<file path="src/rtl/second_diff_integrator.sv">
// Double integrator rebuilding x[n] = d[n] + 2*x[n-1] - x[n-2] per frame. Latency 1 cycle, IN_READY drops while an output stalls.
// Saturating output format when SECOND_DIFF_INTEGRATOR_SATURATE_EN is defined, two's-complement wrap otherwise.
module second_diff_integrator #(
    parameter int DIN_W     = 16,
    parameter int DOUT_W    = 16,
    parameter int ACC_W     = 24,
    parameter int FRAME_LEN = 64
) (
    input  logic              CLK,
    input  logic              RST,
    input  logic              CLR,
    input  logic [DIN_W-1:0]  IN_DATA,
    input  logic              IN_VALID,
    output logic              IN_READY,
    output logic [DOUT_W-1:0] OUT_DATA,
    output logic              OUT_VALID,
    input  logic              OUT_READY,
    output logic              OUT_LAST,
    output logic [7:0]        FRAME_CNT
);

    typedef enum logic {IDLE, RUN} state_t;

    localparam logic [7:0] LAST_IDX = 8'(FRAME_LEN - 1);

    state_t            state_q, state_d;
    logic [ACC_W-1:0]  x1_q, x1_d;
    logic [ACC_W-1:0]  x2_q, x2_d;
    logic [7:0]        cnt_q, cnt_d;
    logic [DOUT_W-1:0] dout_q, dout_d;
    logic              vld_q, vld_d;
    logic              last_q, last_d;

    logic              accept;
    logic              xfer;
    logic [ACC_W-1:0]  d_ext;
    logic [ACC_W-1:0]  y;
    logic [DOUT_W-1:0] y_fmt;

    assign IN_READY = RST & ~CLR & (~vld_q | OUT_READY);
    assign accept   = IN_VALID & IN_READY;
    assign xfer     = vld_q & OUT_READY;

    assign d_ext = {{(ACC_W-DIN_W){IN_DATA[DIN_W-1]}}, IN_DATA};
    assign y     = d_ext + {x1_q[ACC_W-2:0], 1'b0} - x2_q;

`ifdef SECOND_DIFF_INTEGRATOR_SATURATE_EN
    logic in_range;

    // Y fits DOUT_W when all bits from the output sign bit upward agree.
    assign in_range = (&y[ACC_W-1:DOUT_W-1]) | ~(|y[ACC_W-1:DOUT_W-1]);

    always_comb begin
        y_fmt = y[DOUT_W-1:0];
        if (!in_range) begin
            y_fmt = y[ACC_W-1] ? {1'b1, {(DOUT_W-1){1'b0}}}
                               : {1'b0, {(DOUT_W-1){1'b1}}};
        end
    end
`else
    assign y_fmt = y[DOUT_W-1:0];
`endif

    always_comb begin
        state_d = state_q;
        x1_d    = x1_q;
        x2_d    = x2_q;
        cnt_d   = cnt_q;
        dout_d  = dout_q;
        vld_d   = vld_q;
        last_d  = last_q;

        if (xfer) begin
            vld_d = 1'b0;
        end

        if (CLR) begin
            // Pending output is left alone; only the frame history restarts.
            x1_d    = '0;
            x2_d    = '0;
            cnt_d   = '0;
            state_d = IDLE;
        end else if (accept) begin
            vld_d  = 1'b1;
            dout_d = y_fmt;
            x1_d   = y;
            x2_d   = x1_q;
            last_d = 1'b0;
            case (state_q)
                IDLE: begin
                    cnt_d   = 8'd1;
                    state_d = RUN;
                end
                RUN: begin
                    if (cnt_q == LAST_IDX) begin
                        last_d  = 1'b1;
                        cnt_d   = '0;
                        x1_d    = '0;
                        x2_d    = '0;
                        state_d = IDLE;
                    end else begin
                        cnt_d = cnt_q + 8'd1;
                    end
                end
                default: state_d = IDLE;
            endcase
        end
    end

    always_ff @(posedge CLK) begin
        if (!RST) begin
            state_q <= IDLE;
            x1_q    <= '0;
            x2_q    <= '0;
            cnt_q   <= '0;
            dout_q  <= '0;
            vld_q   <= 1'b0;
            last_q  <= 1'b0;
        end else begin
            state_q <= state_d;
            x1_q    <= x1_d;
            x2_q    <= x2_d;
            cnt_q   <= cnt_d;
            dout_q  <= dout_d;
            vld_q   <= vld_d;
            last_q  <= last_d;
        end
    end

    assign OUT_DATA  = dout_q;
    assign OUT_VALID = vld_q;
    assign OUT_LAST  = last_q;
    assign FRAME_CNT = cnt_q;

endmodule

</file>
<file path="config.mk">
export PLATFORM = ihp-sg13g2
export DESIGN_NAME = second_diff_integrator
export DESIGN_NICKNAME = d
export VERILOG_FILES = /design/src/rtl/second_diff_integrator.sv
export SDC_FILE = /design/constraint.sdc
export NUM_CORES = 1
export LEC_CHECK = 0
export ABC_AREA = 1
export BUFFER_PORTS_ARGS = -buffer_cell sg13g2_buf_2
export CORE_ASPECT_RATIO = 0.8
export CORE_MARGIN = 22
export CORE_UTILIZATION = 45
export DETAILED_ROUTE_END_ITERATION = 12
export PLACE_DENSITY = 0.78
export SLEW_MARGIN = 20
export SYNTH_ARGS = -nofsm -noshare
export SYNTH_HDL_FRONTEND = slang
export SYNTH_SLANG_ARGS = --single-unit
</file>
<file path="constraint.sdc">
create_clock -name CLK -period 2 [get_ports CLK]
set_clock_uncertainty 0.2 [all_clocks]
set_input_delay 0.1 -clock CLK [delete_from_list [all_inputs] [get_ports CLK]]
set_output_delay 0.1 -clock CLK [all_outputs]
set_load 0.05 [all_outputs]
</file>
<file path="ihp-sg13g2_excerpts/config.mk">
# Some lines of ihp-sg13g2/config.mk
# The design's config.mk overrides what is set with ?=.
export DONT_USE_CELLS += \
sg13g2_lgcp_1 \
sg13g2_sighold \
sg13g2_slgcp_1 \
sg13g2_dfrbp_2
export MIN_ROUTING_LAYER    ?= Metal2
export MAX_ROUTING_LAYER    ?= Metal5
</file>
<file path="ihp-sg13g2_excerpts/tech.lef">
# Some lines of ihp-sg13g2/lef/sg13g2_tech.lef
LAYER Metal2
  TYPE ROUTING ;
  DIRECTION VERTICAL ;
  PITCH 0.48 ;
  WIDTH 0.20 ;
END Metal2
LAYER Metal3
  TYPE ROUTING ;
  DIRECTION HORIZONTAL ;
  PITCH 0.42 ;
  WIDTH 0.20 ;
END Metal3
LAYER Metal4
  TYPE ROUTING ;
  DIRECTION VERTICAL ;
  PITCH 0.48 ;
  WIDTH 0.20 ;
END Metal4
LAYER Metal5
  TYPE ROUTING ;
  DIRECTION HORIZONTAL ;
  PITCH 0.42 ;
  WIDTH 0.20 ;
END Metal5
# Some lines of ihp-sg13g2/lef/sg13g2_stdcell.lef
SITE CoreSite
  CLASS CORE ;
  SIZE 0.48 BY 3.78 ;
END CoreSite
</file>
<file path="ihp-sg13g2_excerpts/setRC.tcl">
# Some lines of ihp-sg13g2/setRC.tcl
# kohm/um and pF/um, for estimates until the routed wires are extracted.
set_layer_rc -layer Metal2 -resistance 2.53519E-03 -capacitance 1.69121E-04
set_layer_rc -layer Metal3 -resistance 1.54329E-03 -capacitance 1.82832E-04
set_layer_rc -layer Metal4 -resistance 6.31424E-04 -capacitance 1.66454E-04
set_layer_rc -layer Metal5 -resistance 6.84051E-04 -capacitance 8.57431E-05
set_wire_rc -signal -resistance 2.07259E-03 -capacitance 1.73072E-04
set_wire_rc -clock -resistance 2.48603E-03 -capacitance 1.44812E-04
</file>
<file path="ihp-sg13g2_excerpts/cells.lib">
/* An excerpt, not the whole library; the values are those that the flow read. It holds, for a
   selection of cell families, the type with the most total area after synthesis of the first run.
   It also covers part of the worst setup path after synthesis of the first run. Some of that path's
   arcs have their delay table, with only the index points near the path's slews and loads.
   Everything else is left out. */
/* ihp-sg13g2/lib/sg13g2_stdcell_typ_1p20V_25C.lib */
library (sg13g2_stdcell_typ_1p20V_25C) {
  delay_model : table_lookup;
  capacitive_load_unit (1,pf);
  leakage_power_unit : "1pW";
  time_unit : "1ns";
  voltage_unit : "1V";
  nom_temperature : 25;
  nom_voltage : 1.2;
  operating_conditions (sg13g2_stdcell_typ_1p20V_25C) {
    process : 1;
    temperature : 25;
    voltage : 1.2;
  }
  lu_table_template (TIMING_DELAY_7x7ds1) {
    variable_1 : input_net_transition;
    variable_2 : total_output_net_capacitance;
  }
  cell (sg13g2_dfrbpq_1) {
    area : 48.9888;
    cell_leakage_power : 510.516;
    pin (Q) {
      direction : "output";
      function : "IQ";
    }
    pin (CLK) {
      direction : "input";
      capacitance : 0.00276968;
      rise_capacitance : 0.00296935;
      fall_capacitance : 0.00253673;
    }
    pin (D) {
      direction : "input";
      capacitance : 0.00141962;
      rise_capacitance : 0.00140953;
      fall_capacitance : 0.00142972;
    }
    pin (RESET_B) {
      direction : "input";
      capacitance : 0.00508666;
      rise_capacitance : 0.00509659;
      fall_capacitance : 0.00507838;
    }
    ff (IQ,IQN) {
      clear : "RESET_B'";
      clocked_on : "CLK";
      next_state : "D";
    }
  }
  cell (sg13g2_inv_4) {
    area : 10.8864;
    pin (Y) {
      direction : "output";
      function : "!(A)";
      timing () {
        related_pin : "A";
        timing_sense : negative_unate;
        timing_type : combinational;
        cell_fall (TIMING_DELAY_7x7ds1) {
          index_1 ("0.0186, 0.0966, 0.174");
          index_2 ("0.001, 0.0936");
          values ( \
            "0.0162646, 0.0721143", \
            "0.0319803, 0.117677", \
            "0.0399339, 0.151627" \
          );
        }
      }
    }
    pin (A) {
      direction : "input";
      capacitance : 0.0112211;
      rise_capacitance : 0.0114223;
      fall_capacitance : 0.0110198;
    }
  }
  cell (sg13g2_nand2_1) {
    area : 7.2576;
    cell_leakage_power : 81.2456;
    pin (Y) {
      direction : "output";
      function : "!(A*B)";
    }
    pin (A) {
      direction : "input";
      capacitance : 0.00288593;
      rise_capacitance : 0.00292764;
      fall_capacitance : 0.00284422;
    }
    pin (B) {
      direction : "input";
      capacitance : 0.00297812;
      rise_capacitance : 0.00309603;
      fall_capacitance : 0.0028602;
    }
  }
  cell (sg13g2_nand3_1) {
    area : 9.072;
    pin (Y) {
      direction : "output";
      function : "!(A*B*C)";
      timing () {
        related_pin : "A";
        timing_sense : negative_unate;
        timing_type : combinational;
        cell_rise (TIMING_DELAY_7x7ds1) {
          index_1 ("0.0186, 0.0966");
          index_2 ("0.001, 0.0234");
          values ( \
            "0.0256186, 0.0893872", \
            "0.0492942, 0.132368" \
          );
        }
      }
    }
    pin (A) {
      direction : "input";
      capacitance : 0.00287977;
      rise_capacitance : 0.00291574;
      fall_capacitance : 0.0028438;
    }
    pin (B) {
      direction : "input";
      capacitance : 0.00300949;
      rise_capacitance : 0.00311491;
      fall_capacitance : 0.00290407;
    }
    pin (C) {
      direction : "input";
      capacitance : 0.00297917;
      rise_capacitance : 0.00310025;
      fall_capacitance : 0.00285809;
    }
  }
  cell (sg13g2_nor2b_1) {
    area : 9.072;
    pin (Y) {
      direction : "output";
      function : "!(A+!B_N)";
      timing () {
        related_pin : "A";
        timing_sense : negative_unate;
        timing_type : combinational;
        cell_fall (TIMING_DELAY_7x7ds1) {
          index_1 ("0.0186, 0.0966");
          index_2 ("0.001, 0.0234");
          values ( \
            "0.0218649, 0.0737125", \
            "0.0430792, 0.119788" \
          );
        }
      }
    }
    pin (A) {
      direction : "input";
      capacitance : 0.00292348;
      rise_capacitance : 0.00299738;
      fall_capacitance : 0.00284958;
    }
    pin (B_N) {
      direction : "input";
      capacitance : 0.00226593;
      rise_capacitance : 0.00229613;
      fall_capacitance : 0.00223574;
    }
  }
  cell (sg13g2_o21ai_1) {
    area : 9.072;
    pin (Y) {
      direction : "output";
      function : "!((A1+A2)*B1)";
      timing () {
        related_pin : "A1";
        timing_sense : negative_unate;
        timing_type : combinational;
        cell_rise (TIMING_DELAY_7x7ds1) {
          index_1 ("0.0966, 0.174");
          index_2 ("0.001, 0.0234, 0.039");
          values ( \
            "0.0953483, 0.256032, 0.363672", \
            "0.113884, 0.283765, 0.391799" \
          );
        }
      }
    }
    pin (A1) {
      direction : "input";
      capacitance : 0.00337155;
      rise_capacitance : 0.00346418;
      fall_capacitance : 0.00327892;
    }
    pin (A2) {
      direction : "input";
      capacitance : 0.0033406;
      rise_capacitance : 0.00352754;
      fall_capacitance : 0.00315366;
    }
    pin (B1) {
      direction : "input";
      capacitance : 0.00320963;
      rise_capacitance : 0.00329962;
      fall_capacitance : 0.00311964;
    }
  }
  cell (sg13g2_xnor2_1) {
    area : 14.5152;
    cell_leakage_power : 194.767;
    pin (Y) {
      direction : "output";
      function : "!(A^B)";
    }
    pin (A) {
      direction : "input";
      capacitance : 0.00562179;
      rise_capacitance : 0.00565498;
      fall_capacitance : 0.0055886;
    }
    pin (B) {
      direction : "input";
      capacitance : 0.00508831;
      rise_capacitance : 0.00510961;
      fall_capacitance : 0.00506701;
    }
  }
}
</file>
Word level (Yosys, flattened, before mapping) --
Cells that the tools add are included.
Cells by class: bitwise operators 9, multiplexer cells 13, reduce and logical (&&, ||, !) cells 2, equal/unequal tests 1, add/sub/neg operators 3
Operator list (count):
- 24-bit two-way mux | 4
- 24-bit adder | 1
- 24-bit subtractor | 1
- 8-bit case mux with 2 select lines | 1
- 8-bit by 1-bit adder with 8-bit output (second input constant) | 1
- 8-bit by 6-bit == test with 1-bit output (second input constant) | 1
- 8-bit two-way mux | 1
- 1-bit two-way mux | 6
- 1-bit AND | 4
- 1-bit NOT | 4
- 1-bit case mux with 2 select lines | 1
- 2-bit AND reduction | 1
- 2-bit OR reduction | 1
- 1-bit OR | 1
Storage, ports and cells: flip-flop bits (word level) 75, logic and storage cells 35

Longest topological paths before layout --
Gate-level depths: netlist of the first run.
depth in word-level cells 6, depth in mapped cells 24, depth with buffers taken out 24

Worst setup path after synthesis of the first run --
OpenSTA, ideal clock, no wires.
path kind reg-to-reg, from register x2_q[1], to register x1_q[15], arrival 1.589 ns, slack 0.093 ns, data required time 1.682 ns, clock period less this slack 1.907 ns, stages on the path, launching flop included 25, library setup time 0.118 ns, path buffers 0, cells stage by stage dfrbpq_1 > inv_4 > nand2_2 > nand2_1 > nand2_2 > nand3_1 > o21ai_1 > nand2_1 > nand2_2 > nand2_2 > nand2_2 > nand2_2 > nand3_1 > nand3_1 > nand2_1 > nand3_1 > nand2_2 > nand2_2 > nand2_2 > nand2_2 > nand2_2 > nand2_1 > nand2b_1 > nor2b_2 > nor2b_1
Between the ends: cells in the longest elaborated chain, start to end 3
Ends and longest elaborated chain:
- from (decl) | line 28 | logic [ACC_W-1:0] x2_q, x2_d;
- from (signal assigned) | line 114 | x2_q <= '0;
- from (signal assigned) | line 122 | x2_q <= x2_d;
- 24-bit subtractor (*) | line 45 | assign y = d_ext + {x1_q[ACC_W-2:0], 1'b0} - x2_q;
- 24-bit two-way mux | line 95 | if (cnt_q == LAST_IDX) begin
- 24-bit two-way mux (*) | line 89 | case (state_q)
- to (signal assigned) | line 113 | x1_q <= '0;
- to (signal assigned) | line 121 | x1_q <= x1_d;
- to (decl) | line 27 | logic [ACC_W-1:0] x1_q, x1_d;
Every way passes the cells marked *; elsewhere a longest branch is shown, timed or not. A chain may end at the register's enable or synchronous reset.

Final worst setup path of the first run --
from register x2_q[1], to register x1_q[4]
The elaborated chain is that of the path after synthesis.

The excerpt's cells in the synthesized netlist of the first run --
Instances and area:
- dfrbpq_1 | count 59, total area 2890.3 um2
- xnor2_1 | count 33, total area 479.0 um2
- nand2_1 | count 55, total area 399.2 um2
- o21ai_1 | count 22, total area 199.6 um2
- nor2b_1 | count 20, total area 181.4 um2
- nand3_1 | count 13, total area 117.9 um2
- inv_4 | count 1, total area 10.9 um2
- types not in the excerpt (17) | count 209, total area 1842.8 um2
- total | count 412, total area 6121.1 um2

Cell delays on the worst setup path before layout of the first run --
OpenSTA, ideal clock, no wires.
Launch: path kind reg-to-reg, clock arrival at the launching flip-flop 0.0000 ns
Arc by arc:
- dfrbpq_1 | arc CLK -> Q, edge in and out rise -> rise, input slew 0.0000 ns, output load 0.0174 pF, arc delay 0.1951 ns
- inv_4 | arc A -> Y, edge in and out rise -> fall, input slew 0.0802 ns, output load 0.0112 pF, arc delay 0.0374 ns
- nand2_2 | arc A -> Y, edge in and out fall -> rise, input slew 0.0251 ns, output load 0.0058 pF, arc delay 0.0292 ns
- nand2_1 | arc A -> Y, edge in and out rise -> fall, input slew 0.0238 ns, output load 0.0055 pF, arc delay 0.0508 ns
- nand2_2 | arc A -> Y, edge in and out fall -> rise, input slew 0.0454 ns, output load 0.0058 pF, arc delay 0.0347 ns
- nand3_1 | arc A -> Y, edge in and out rise -> fall, input slew 0.0316 ns, output load 0.0119 pF, arc delay 0.1152 ns
- o21ai_1 | arc A1 -> Y, edge in and out fall -> rise, input slew 0.1220 ns, output load 0.0080 pF, arc delay 0.1529 ns
- nand2_1 | arc A -> Y, edge in and out rise -> fall, input slew 0.1219 ns, output load 0.0055 pF, arc delay 0.0812 ns
- nand2_2 | arc A -> Y, edge in and out fall -> rise, input slew 0.0612 ns, output load 0.0108 pF, arc delay 0.0475 ns
- nand2_2 | arc A -> Y, edge in and out rise -> fall, input slew 0.0419 ns, output load 0.0055 pF, arc delay 0.0445 ns
- nand2_2 | arc A -> Y, edge in and out fall -> rise, input slew 0.0408 ns, output load 0.0108 pF, arc delay 0.0414 ns
- nand2_2 | arc A -> Y, edge in and out rise -> fall, input slew 0.0427 ns, output load 0.0057 pF, arc delay 0.0452 ns
- nand3_1 | arc A -> Y, edge in and out fall -> rise, input slew 0.0413 ns, output load 0.0058 pF, arc delay 0.0475 ns
- nand3_1 | arc A -> Y, edge in and out rise -> fall, input slew 0.0512 ns, output load 0.0083 pF, arc delay 0.1008 ns
- nand2_1 | arc A -> Y, edge in and out fall -> rise, input slew 0.0964 ns, output load 0.0058 pF, arc delay 0.0622 ns
- nand3_1 | arc A -> Y, edge in and out rise -> fall, input slew 0.0490 ns, output load 0.0055 pF, arc delay 0.0821 ns
- nand2_2 | arc A -> Y, edge in and out fall -> rise, input slew 0.0742 ns, output load 0.0109 pF, arc delay 0.0517 ns
- nand2_2 | arc A -> Y, edge in and out rise -> fall, input slew 0.0435 ns, output load 0.0055 pF, arc delay 0.0450 ns
- nand2_2 | arc A -> Y, edge in and out fall -> rise, input slew 0.0344 ns, output load 0.0108 pF, arc delay 0.0394 ns
- nand2_2 | arc A -> Y, edge in and out rise -> fall, input slew 0.0433 ns, output load 0.0055 pF, arc delay 0.0449 ns
- nand2_2 | arc A -> Y, edge in and out fall -> rise, input slew 0.0396 ns, output load 0.0058 pF, arc delay 0.0331 ns
- nand2_1 | arc A -> Y, edge in and out rise -> fall, input slew 0.0292 ns, output load 0.0029 pF, arc delay 0.0414 ns
- nand2b_1 | arc B -> Y, edge in and out fall -> rise, input slew 0.0331 ns, output load 0.0027 pF, arc delay 0.0362 ns
- nor2b_2 | arc B_N -> Y, edge in and out rise -> rise, input slew 0.0285 ns, output load 0.0060 pF, arc delay 0.0982 ns
- nor2b_1 | arc A -> Y, edge in and out rise -> fall, input slew 0.0499 ns, output load 0.0014 pF, arc delay 0.0316 ns
End of the path: arrival 1.5893 ns, data required time 1.6822 ns, slack 0.0929 ns

==> results of run 1 <==
logic make-up after synthesis:
group,count (synthesis)
AND/OR/NAND/NOR,184
AO/OA/AOI/OAI,87
flip-flops,59
XOR/XNOR,41
buffers and inverters,40
other,1
state kept, by name, summed over array words and instances, names as in the netlist:
| register | flops |
|---|---|
| x2_q | 16 |
| state_q | 1 |
| OUT_VALID | 1 |
| OUT_LAST | 1 |
| OUT_DATA | 16 |
| x1_q | 16 |
| FRAME_CNT | 8 |
stage by stage:
step,cell area (sq um),instances,setup TNS [ns],power [mW]
floorplan,6540,470,0,1.87
global placement,7070,529,0,1.95
detailed placement,7070,529,-0.364,1.96
CTS,8030,611,-0.377,2.97
global route,8090,617,-7.97,3.08
finish,8090,617,-3.89,2.98
report_power, final:
part | internal, mW | switching (mW)
clock | 0.608 | 0.345
combinational | 0.156 | 0.230
sequential | 1.63 | 0.0121
total | 2.39 | 0.588
what timing repair did:
| action | in CTS | in global routing |
|---|---|---|
| gates resized for setup | 7 | 6 |
| endpoints found under the hold margin | 18 | 0 |
| hold buffers | 9 | 0 |
| endpoints found under the setup margin | 7 | 23 |
| setup buffers | 51 | 6 |
| pin swaps | 7 | 7 |
cell usage in the layout, fill, tap and decap left out, types with 8 or more instances in the layout:
master and count:
sg13g2_nand2_2 25, sg13g2_buf_2 53, sg13g2_buf_8 16, sg13g2_inv_1 28
sg13g2_dfrbpq_1 57, sg13g2_nand2b_1 11, sg13g2_nor2b_1 20, sg13g2_nand3_1 13
sg13g2_tiehi 59, sg13g2_buf_1 77, sg13g2_nor3_1 8, sg13g2_o21ai_1 22
sg13g2_dlygate4sd3_1 9, sg13g2_a22oi_1 18, sg13g2_nand2_1 47, sg13g2_xor2_1 8
sg13g2_xnor2_1 33, sg13g2_a21oi_1 38, sg13g2_nor2_1 51
metal layers:
metal / vias to the layer above / track usage / routed length, um
Metal5: - / 0 / 18
Metal4: 3 / 0.00555 / 724
Metal1: 1759 / - / -
Metal3: 117 / 0.110 / 5590
Metal2: 1537 / 0.173 / 7000
critical path: cells and delay by family, from the launching register on:
kind | cells | cell delay [ns]
and+or+nand+nor | 6 | 0.38
AOI/OAI and AO/OA | 2 | 0.32
DFF | 1 | 0.20
xor gates and xnor gates | 1 | 0.10
buffers and inverters | 14 | 0.95
how the worst max path moves through the flow:
stage | cells after the start | start | end
4_1_cts | 23 | x2_q[1] | OUT_DATA[14]
2_1_floorplan | 24 | x2_q[1] | x1_q[15]
6_report | 23 | x2_q[1] | x1_q[4]
5_1_grt | 25 | x2_q[1] | OUT_DATA[14]
3_5_place_dp | 23 | x2_q[1] | OUT_DATA[14]
3_3_place_gp | 24 | x2_q[1] | x1_q[15]
layout make-up:
| cell class | count | area, sq um |
|---|---|---|
| clock buffer | 17 | 392 |
| inverter | 26 | 151 |
| timing repair buffer | 139 | 1190 |
| fill | 695 | 5180 |
| multi-input combinational | 312 | 3010 |
| clock inverter | 5 | 27.2 |
| sequential | 59 | 2890 |
| tie | 59 | 428 |
==> flow_metrics.tcl, run 1 <==
set metrics [dict create \
    r2r_start "x2_q[1]" \
    place.gp.congestion 0.506 \
    placement_rows 27 \
    yosys.area.top_type_share 0.472 \
    synthesized_area_fraction_occupied_by_ao_oa_aoi_and_oai_cells 0.141 \
    cts.sink_count 59 \
    synth-main-ff-cell "sg13g2_dfrbpq_1" \
    final-max-slew-violation-count 0 \
    final_core_utilization 0.610 \
    drv_fanout 1 \
    coreArea_sq_mm 0.0133 \
    grt_antenna_before_repair 0 \
    first_pass_iters 4 \
    drtIter0Drc 189 \
    tapCellCount 0 \
    synthTopCellsByArea "sg13g2_dfrbpq_1 47%, sg13g2_xnor2_1 7.8%, sg13g2_nand2_1 6.5%, sg13g2_nor2_1 6.3%, sg13g2_a21oi_1 5.8%" \
    synth-xor-area-share 0.0972 \
    final_layout_size_suffix_gt1_frac 0.170 \
    drt.antenna.violating_nets 0 \
    synth-seq-area-share 0.472 \
    r2r-end "x1_q[4]" \
    drc 0 \
    timing.hold.ws_ns 0.0452 \
    tightestPinTransition_ns 0.217 \
    place.detailed.hpwl_mm 9.35 \
    rsz0062_at_grt "true" \
    hp-start "IN_DATA[15]" \
    insertion_delay_ns 0.33 \
    finalSetupViolCount 22 \
    maxClockFrequency_ghz 0.438 \
    worst_reg2reg_path_length_in_cells 23 \
    setup_slack_of_the_most_critical_reg_to_reg_path_ns -0.28 \
    route.detailed.vias_per_inst 5.54 \
    worst_path_largest_cell_delay_ns 0.20 \
    power.ir.vdd_worst_v 0.0106 \
    critPathKind "reg -> reg" \
    drt-wirelength-per-cell_um 21.6 \
    final.min_clock_period_ns 2.28 \
    synth_top_cell_by_area "sg13g2_dfrbpq_1" \
    yosysWarnings 1 \
    timing.critical_path.fanout_max 3 \
    worstPathCellList "inv_4 -> buf_1 -> nand2_2 -> nand2_2 -> nand2_2 -> nand3_1 -> o21ai_1 -> nand2_2 -> nand2_2 -> buf_1 -> buf_1 -> buf_1 -> buf_1 -> buf_1 -> buf_1 -> buf_1 -> buf_1 -> buf_1 -> buf_1 -> buf_1 -> buf_1 -> xnor2_1 -> a221oi_1" \
    floorplan.die_area_sq_mm 0.0259 \
    finish.net_count 635 \
    syn-instance-count 412 \
    design.portCount 48 \
    die-width_um 174 \
    start_kind "flop" \
    tritoncts_clock_tree "done" \
    die_h_um 148 \
    track_usage 0.0699 \
    post_synth_num_cell_types 24 \
    max-cap-violations 0 \
    syn_avg_cell_area_sq_um 14.9 \
    violations "max-fanout violations, negative setup slack" \
    globalRoute.totalOverflow 0 \
    crit_top_cell "sg13g2_buf_1" \
    ys_seq_elements 59 \
    min_delay_worst_endpoint "x1_q[15]" \
    synth.cell_area_sq_mm 0.00612 \
    timing.hold.worst_path_depth 7 \
    worst_hold_path_type "in -> reg" \
    grt_max_degree 17 \
    vias 3416 \
    run_status "complete, but fails checks" \
    clkTransAtPathRegs_ns 0.03 \
    grt_pass1_vias 3412 \
    count_of_buffers_inserted_at_the_top_level_ports 47 \
    synth.most_common_cell "sg13g2_dfrbpq_1" \
    first_pass_grt_wire_length_mm 20.5 \
    antenna_cells 0 \
    critical-path-slowest-cell "sg13g2_dfrbpq_2" \
    cts_buffers 17 \
    clockRootBuffer "sg13g2_buf_4" \
    finalWorstSetupSlack_ns -0.285 \
    cts.htree.levels 4 \
    timing.max_slew.rel_slack 0.914 \
    power_density_mw_per_mm2 369 \
    synth_simple_gate_area_share 0.247 \
    initial_core_util 0.461 \
    crit_path_dat_ns 2.27 \
    synth_mux_area_frac 0 \
    ys_top_cells_by_count "59 x sg13g2_dfrbpq_1, 55 x sg13g2_nand2_1, 53 x sg13g2_nor2_1" \
    hold_violation_count_in_the_final_report 0 \
    post-route-period-util 1.14 \
    synth_comb_area_leader "simple AND/OR/NAND/NOR gates" \
    routed_wl_mm 13.3 \
    power.leakage_nw 370 \
    crit_path_end_kind "flop" \
    flow.area_growth_from_synthesis_pct 32.2 \
    dpl_worst_slack_ns -0.0943 \
    ctsLongestPathBuffers 2 \
    worst-endpoint-required_ns 1.99 \
]
No activity file was read; power rests on OpenSTA's default activity.
==> run 2: changes to the inputs <==
TNS_END_PERCENT = 30   (was default)
==> flow_metrics.tcl, run 2 (synthesis gave the netlist of run 1 again) <==
set metrics [dict create \
    run_status "complete, but fails checks" \
    violations "max-fanout violations, negative setup slack" \
    coreArea_sq_mm 0.0133 \
    first_pass_iters 4 \
    worstPathCellList "inv_4 -> buf_1 -> nand2_2 -> nand2_2 -> nand2_2 -> nand3_1 -> o21ai_1 -> nand2_2 -> nand2_2 -> buf_1 -> buf_1 -> buf_1 -> buf_1 -> buf_1 -> buf_1 -> buf_1 -> buf_1 -> buf_1 -> buf_1 -> buf_1 -> buf_1 -> xnor2_1 -> a221oi_1" \
    final.min_clock_period_ns 2.29 \
    final-max-slew-violation-count 0 \
    start_kind "flop" \
    metal3WireLength_mm 5.60 \
    initial_core_util 0.461 \
    timing.max_slew.rel_slack 0.913 \
    finish.net_count 635 \
    drv_fanout 1 \
    die_h_um 148 \
    ctsLongestPathBuffers 2 \
    timing.setup.tns_ns -3.99 \
    die-width_um 174 \
    design.portCount 48 \
    rsz0062_at_grt "true" \
    drt.antenna.violating_nets 0 \
    grt_max_degree 17 \
    post-route-period-util 1.14 \
    dpl_worst_slack_ns -0.0943 \
    critical-path-top-delay-family "buffers and inverters" \
    drtIter0Drc 225 \
    place.gp.congestion 0.506 \
    final_layout_size_suffix_gt1_frac 0.170 \
    hold_violation_count_in_the_final_report 0 \
    max-cap-violations 0 \
    routed_wl_mm 13.4 \
    cts.htree.levels 4 \
    floorplan.die_area_sq_mm 0.0259 \
    maxClockFrequency_ghz 0.437 \
    tritoncts_clock_tree "done" \
    tapCellCount 0 \
    placement_rows 27 \
    crit_path_end_kind "flop" \
    antenna_cells 0 \
    drt-wirelength-per-cell_um 21.6 \
    critical-path-slowest-cell "sg13g2_dfrbpq_2" \
    crit_path_dat_ns 2.28 \
    power_density_mw_per_mm2 369 \
    worst-endpoint-required_ns 1.99 \
    final_core_utilization 0.610 \
    tightestPinTransition_ns 0.219 \
    timing.critical_path.fanout_max 3 \
    detailed_place.area_sq_mm 0.00707 \
    globalRoute.totalOverflow 0 \
    grt_pass1_vias 3412 \
    vias 3410 \
    most_common_cell_after_layout_fill_and_taps_aside "sg13g2_buf_1" \
    final_instance_area_sq_mm 0.00809 \
    flow.area_growth_from_synthesis_pct 32.2 \
    clkTransAtPathRegs_ns 0.03 \
    track_usage 0.0699 \
    finalWorstSetupSlack_ns -0.289 \
    power.ir.vdd_worst_v 0.0106 \
    dr_wl_metal4_um 687 \
    critPathKind "reg -> reg" \
    worst_path_largest_cell_delay_ns 0.20 \
    drc 0 \
    route.detailed.vias_per_inst 5.53 \
    cts.sink_count 59 \
    grt_antenna_before_repair 0 \
    layout_common_cells "77 x sg13g2_buf_1, 59 x sg13g2_tiehi, 57 x sg13g2_dfrbpq_1" \
    first_pass_grt_wire_length_mm 20.5 \
    clockRootBuffer "sg13g2_buf_4" \
    critical_path_buf_inv_count 14 \
    worst_hold_path_type "in -> reg" \
    insertion_delay_ns 0.33 \
    crit_top_cell "sg13g2_buf_1" \
    finalSetupViolCount 22 \
    count_of_buffers_inserted_at_the_top_level_ports 47 \
    place.detailed.hpwl_mm 9.35 \
    power.leakage_nw 370 \
    cts_buffers 17 \
    highest_layer "Metal4" \
    metal2Wirelength_mm 7.07 \
    totalPowerFinal_mw 2.98 \
]
==> run 2: cell type report <==
| cell class | instances | area [sq um] |
|---|---|---|
| Clock inverter | 5 | 27.2 |
| Fill cell | 695 | 5180 |
| Clock buffer | 17 | 392 |
| Sequential cell | 59 | 2890 |
| Multi-Input combinational cell | 312 | 3010 |
| Timing Repair Buffer | 139 | 1190 |
| Tie cell | 59 | 428 |
| Inverter | 26 | 151 |
==> run 2: final timing paths <==
check | start | end | slack [ns] | cells after the start
worst min-delay path | IN_DATA[15] | x1_q[15] | 0.04 | 7
worst min register to register | FRAME_CNT[4] | FRAME_CNT[4] | 0.10 | 2
worst max-delay path | x2_q[1] | x1_q[4] | -0.29 | 23
worst max register to register | x2_q[1] | x1_q[4] | -0.29 | 23
==> run 2: through the flow <==
stage | hold WS (ns) | cells
CTS | 0.0281 | 611
finish | 0.0421 | 617
detailed placement | 0.0966 | 529
floorplan | -0.0129 | 470
global placement | 0.0934 | 529
global route | 0.0437 | 617
==> run 2: repair_timing <==
action                                  CTS  global route
setup buffers                            51             6
endpoints found under the setup margin    7            23
hold buffers                              9             0
resized for setup                         7             6
pin swaps                                 7             7
endpoints found under the hold margin    18             0
gates cloned                              0             0
==> run 2: metal layers <==
metal / up-vias / track usage
Metal1: 1760 / -
Metal2: 1544 / 0.173
Metal3: 106 / 0.110
Metal4: 0 / 0.00555
Metal5: - / 0
==> run 2: tightest hold or removal path: stages <==
cell and delay (ns):
sg13g2_buf_2 0.06, sg13g2_xnor2_1 0.07, sg13g2_xnor2_1 0.08, sg13g2_nand3_1 0.06
sg13g2_nand2_1 0.06, sg13g2_nor2b_2 0.07, sg13g2_nor2b_1 0.03
==> run 2: power by group <==
| group | total (mW) | switching [mW] | internal [mW] |
|---|---|---|---|
| Combinational | 0.387 | 0.231 | 0.156 |
| Clock | 0.954 | 0.346 | 0.609 |
| Sequential | 1.64 | 0.0121 | 1.63 |
==> run 3: changes to the inputs <==
BUFFER_PORTS_ARGS = -buffer_cell sg13g2_buf_4   (was -buffer_cell sg13g2_buf_2)
==> flow_metrics.tcl, run 3 (synthesis gave the netlist of run 1 again) <==
set metrics [dict create \
    flow.area_growth_from_synthesis_pct 32.2 \
    insertion_delay_ns 0.33 \
    power.ir.vdd_worst_v 0.00301 \
    grt_pass1_vias 3186 \
    violations "max-fanout violations, negative setup slack" \
    run_status "complete, but fails checks" \
    finalWorstSetupSlack_ns -0.0953 \
    drt.antenna.violating_nets 0 \
    antenna_cells 0 \
    critPathKind "reg -> reg" \
    maxClockFrequency_ghz 0.477 \
    placement_rows 27 \
    design.portCount 48 \
    crit_start "x2_q[1]" \
    floorplan.die_area_sq_mm 0.0259 \
    final.min_clock_period_ns 2.10 \
    grt_antenna_before_repair 0 \
    dpl_worst_slack_ns -0.0369 \
    place.detailed.hpwl_mm 9.32 \
    finish.net_count 604 \
    start_kind "flop" \
    crit_path_end_kind "flop" \
    timing.critical_path.fanout_max 3 \
    most_common_cell_after_layout_fill_and_taps_aside "sg13g2_tiehi" \
    power_density_mw_per_mm2 365 \
    tightestPinTransition_ns 0.306 \
    layout_common_cells "59 x sg13g2_tiehi, 56 x sg13g2_dfrbpq_1, 52 x sg13g2_nand2_1, 52 x sg13g2_buf_1, 50 x sg13g2_nor2_1" \
    r2r_start "x2_q[1]" \
    grt_max_degree 17 \
    route.detailed.vias_per_inst 5.37 \
    die-width_um 174 \
    hold_violation_count_in_the_final_report 0 \
    vias 3149 \
    cts.htree.levels 4 \
    final_instance_count_without_filler_cells 586 \
    clockRootBuffer "sg13g2_buf_4" \
    final-max-slew-violation-count 0 \
    globalRoute.totalOverflow 0 \
    die_h_um 148 \
    cts_buffers 17 \
    timing.setup.tns_ns -0.245 \
    n_fill_cell 699 \
    initial_core_util 0.461 \
    worst_reg2reg_path_length_in_cells 21 \
    drv_fanout 1 \
    timing.hold.worst_path_depth 7 \
    count_of_buffers_inserted_at_the_top_level_ports 47 \
    first_pass_grt_wire_length_mm 19.5 \
    setup_slack_of_the_most_critical_reg_to_reg_path_ns -0.1 \
    power.leakage_nw 375 \
    cts.sink_count 59 \
    tritoncts_clock_tree "done" \
    final_layout_size_suffix_gt1_frac 0.172 \
    coreArea_sq_mm 0.0133 \
    ctsLongestPathBuffers 2 \
    worst_hold_path_type "in -> reg" \
    critical_path.endpoint "x1_q[2]" \
    routed_wl_mm 12.3 \
    worst-endpoint-required_ns 2.00 \
    drc 0 \
    totalPowerFinal_mw 2.95 \
    clkTransAtPathRegs_ns 0.03 \
    post-route-period-util 1.05 \
    r2r-end "x1_q[2]" \
    finalSetupViolCount 7 \
    track_usage 0.0670 \
    first_pass_iters 4 \
    drt-wirelength-per-cell_um 21.0 \
    tapCellCount 0 \
    place.gp.congestion 0.500 \
    timing.max_slew.rel_slack 0.878 \
    crit_path_dat_ns 2.10 \
    max-cap-violations 0 \
    placed_cells_incl_taps 530 \
    drtIter0Drc 145 \
    rsz0062_at_grt "true" \
    final_core_utilization 0.609 \
]
[run 3: worst max-delay path: stages, from the launching register on]
cell	delay, ns
sg13g2_dfrbpq_2	0.20
sg13g2_inv_4	0.04
sg13g2_nor2_2	0.03
sg13g2_o21ai_1	0.13
sg13g2_nand3_1	0.12
sg13g2_buf_1	0.09
sg13g2_buf_1	0.06
sg13g2_buf_1	0.07
sg13g2_buf_1	0.07
sg13g2_buf_1	0.06
sg13g2_buf_1	0.06
sg13g2_buf_1	0.06
sg13g2_buf_1	0.07
sg13g2_buf_1	0.06
sg13g2_buf_1	0.06
sg13g2_buf_1	0.08
sg13g2_buf_1	0.09
sg13g2_buf_1	0.07
sg13g2_nand2b_1	0.04
sg13g2_xor2_1	0.14
sg13g2_nor2_2	0.07
sg13g2_nor3_2	0.09
[run 3: per-layer routing]
metal | part of all wire | vias to the layer above | track usage | wire, um
Metal1 | - | 1698 | - | -
Metal2 | 0.54 | 1389 | 0.171 | 6620
Metal3 | 0.43 | 56 | 0.105 | 5300
Metal4 | 0.026 | 6 | 0.000358 | 323
Metal5 | 0.0024 | - | 0 | 30
[run 3: area by class of cell]
class / count / area, sq um / share of cell area
Timing Repair Buffer: 108 / 1180 / 0.146
Inverter: 26 / 151 / 0.0186
Clock inverter: 5 / 27.2 / 0.00336
Tie cell: 59 / 428 / 0.0529
Multi-Input combinational cell: 312 / 3010 / 0.372
Clock buffer: 17 / 392 / 0.0484
Sequential cell: 59 / 2900 / 0.358
[run 3: per-stage QoR]
stage | cell area [sq um] | hold WS [ns]
after CTS | 8010 | 0.0109
final | 8090 | 0.0148
after global routing | 8090 | 0.0305
after floorplan | 6540 | -0.0129
after detailed placement | 7320 | 0.0965
after global placement | 7320 | 0.0978
[run 3: what timing repair did]
action | CTS | global route
pin swaps | 5 | 8
gates resized for setup | 3 | 10
hold endpoints to repair | 22 | 0
hold buffers | 6 | 0
endpoints found under the setup margin | 4 | 15
setup buffers | 22 | 6
[run 3: how the worst min path moves through the flow]
stage                       startpoint           end
after floorplan                    RST   OUT_DATA[3]
after global placement         state_q  FRAME_CNT[0]
after detailed placement  FRAME_CNT[4]  FRAME_CNT[4]
after CTS                  IN_DATA[15]  OUT_DATA[15]
after global routing       IN_DATA[15]  OUT_DATA[15]
final                      IN_DATA[15]  OUT_DATA[15]
[run 3: where the power goes]
group | switching [mW] | internal, mW
clock | 0.347 | 0.609
combinational | 0.208 | 0.146
sequential | 0.0126 | 1.63
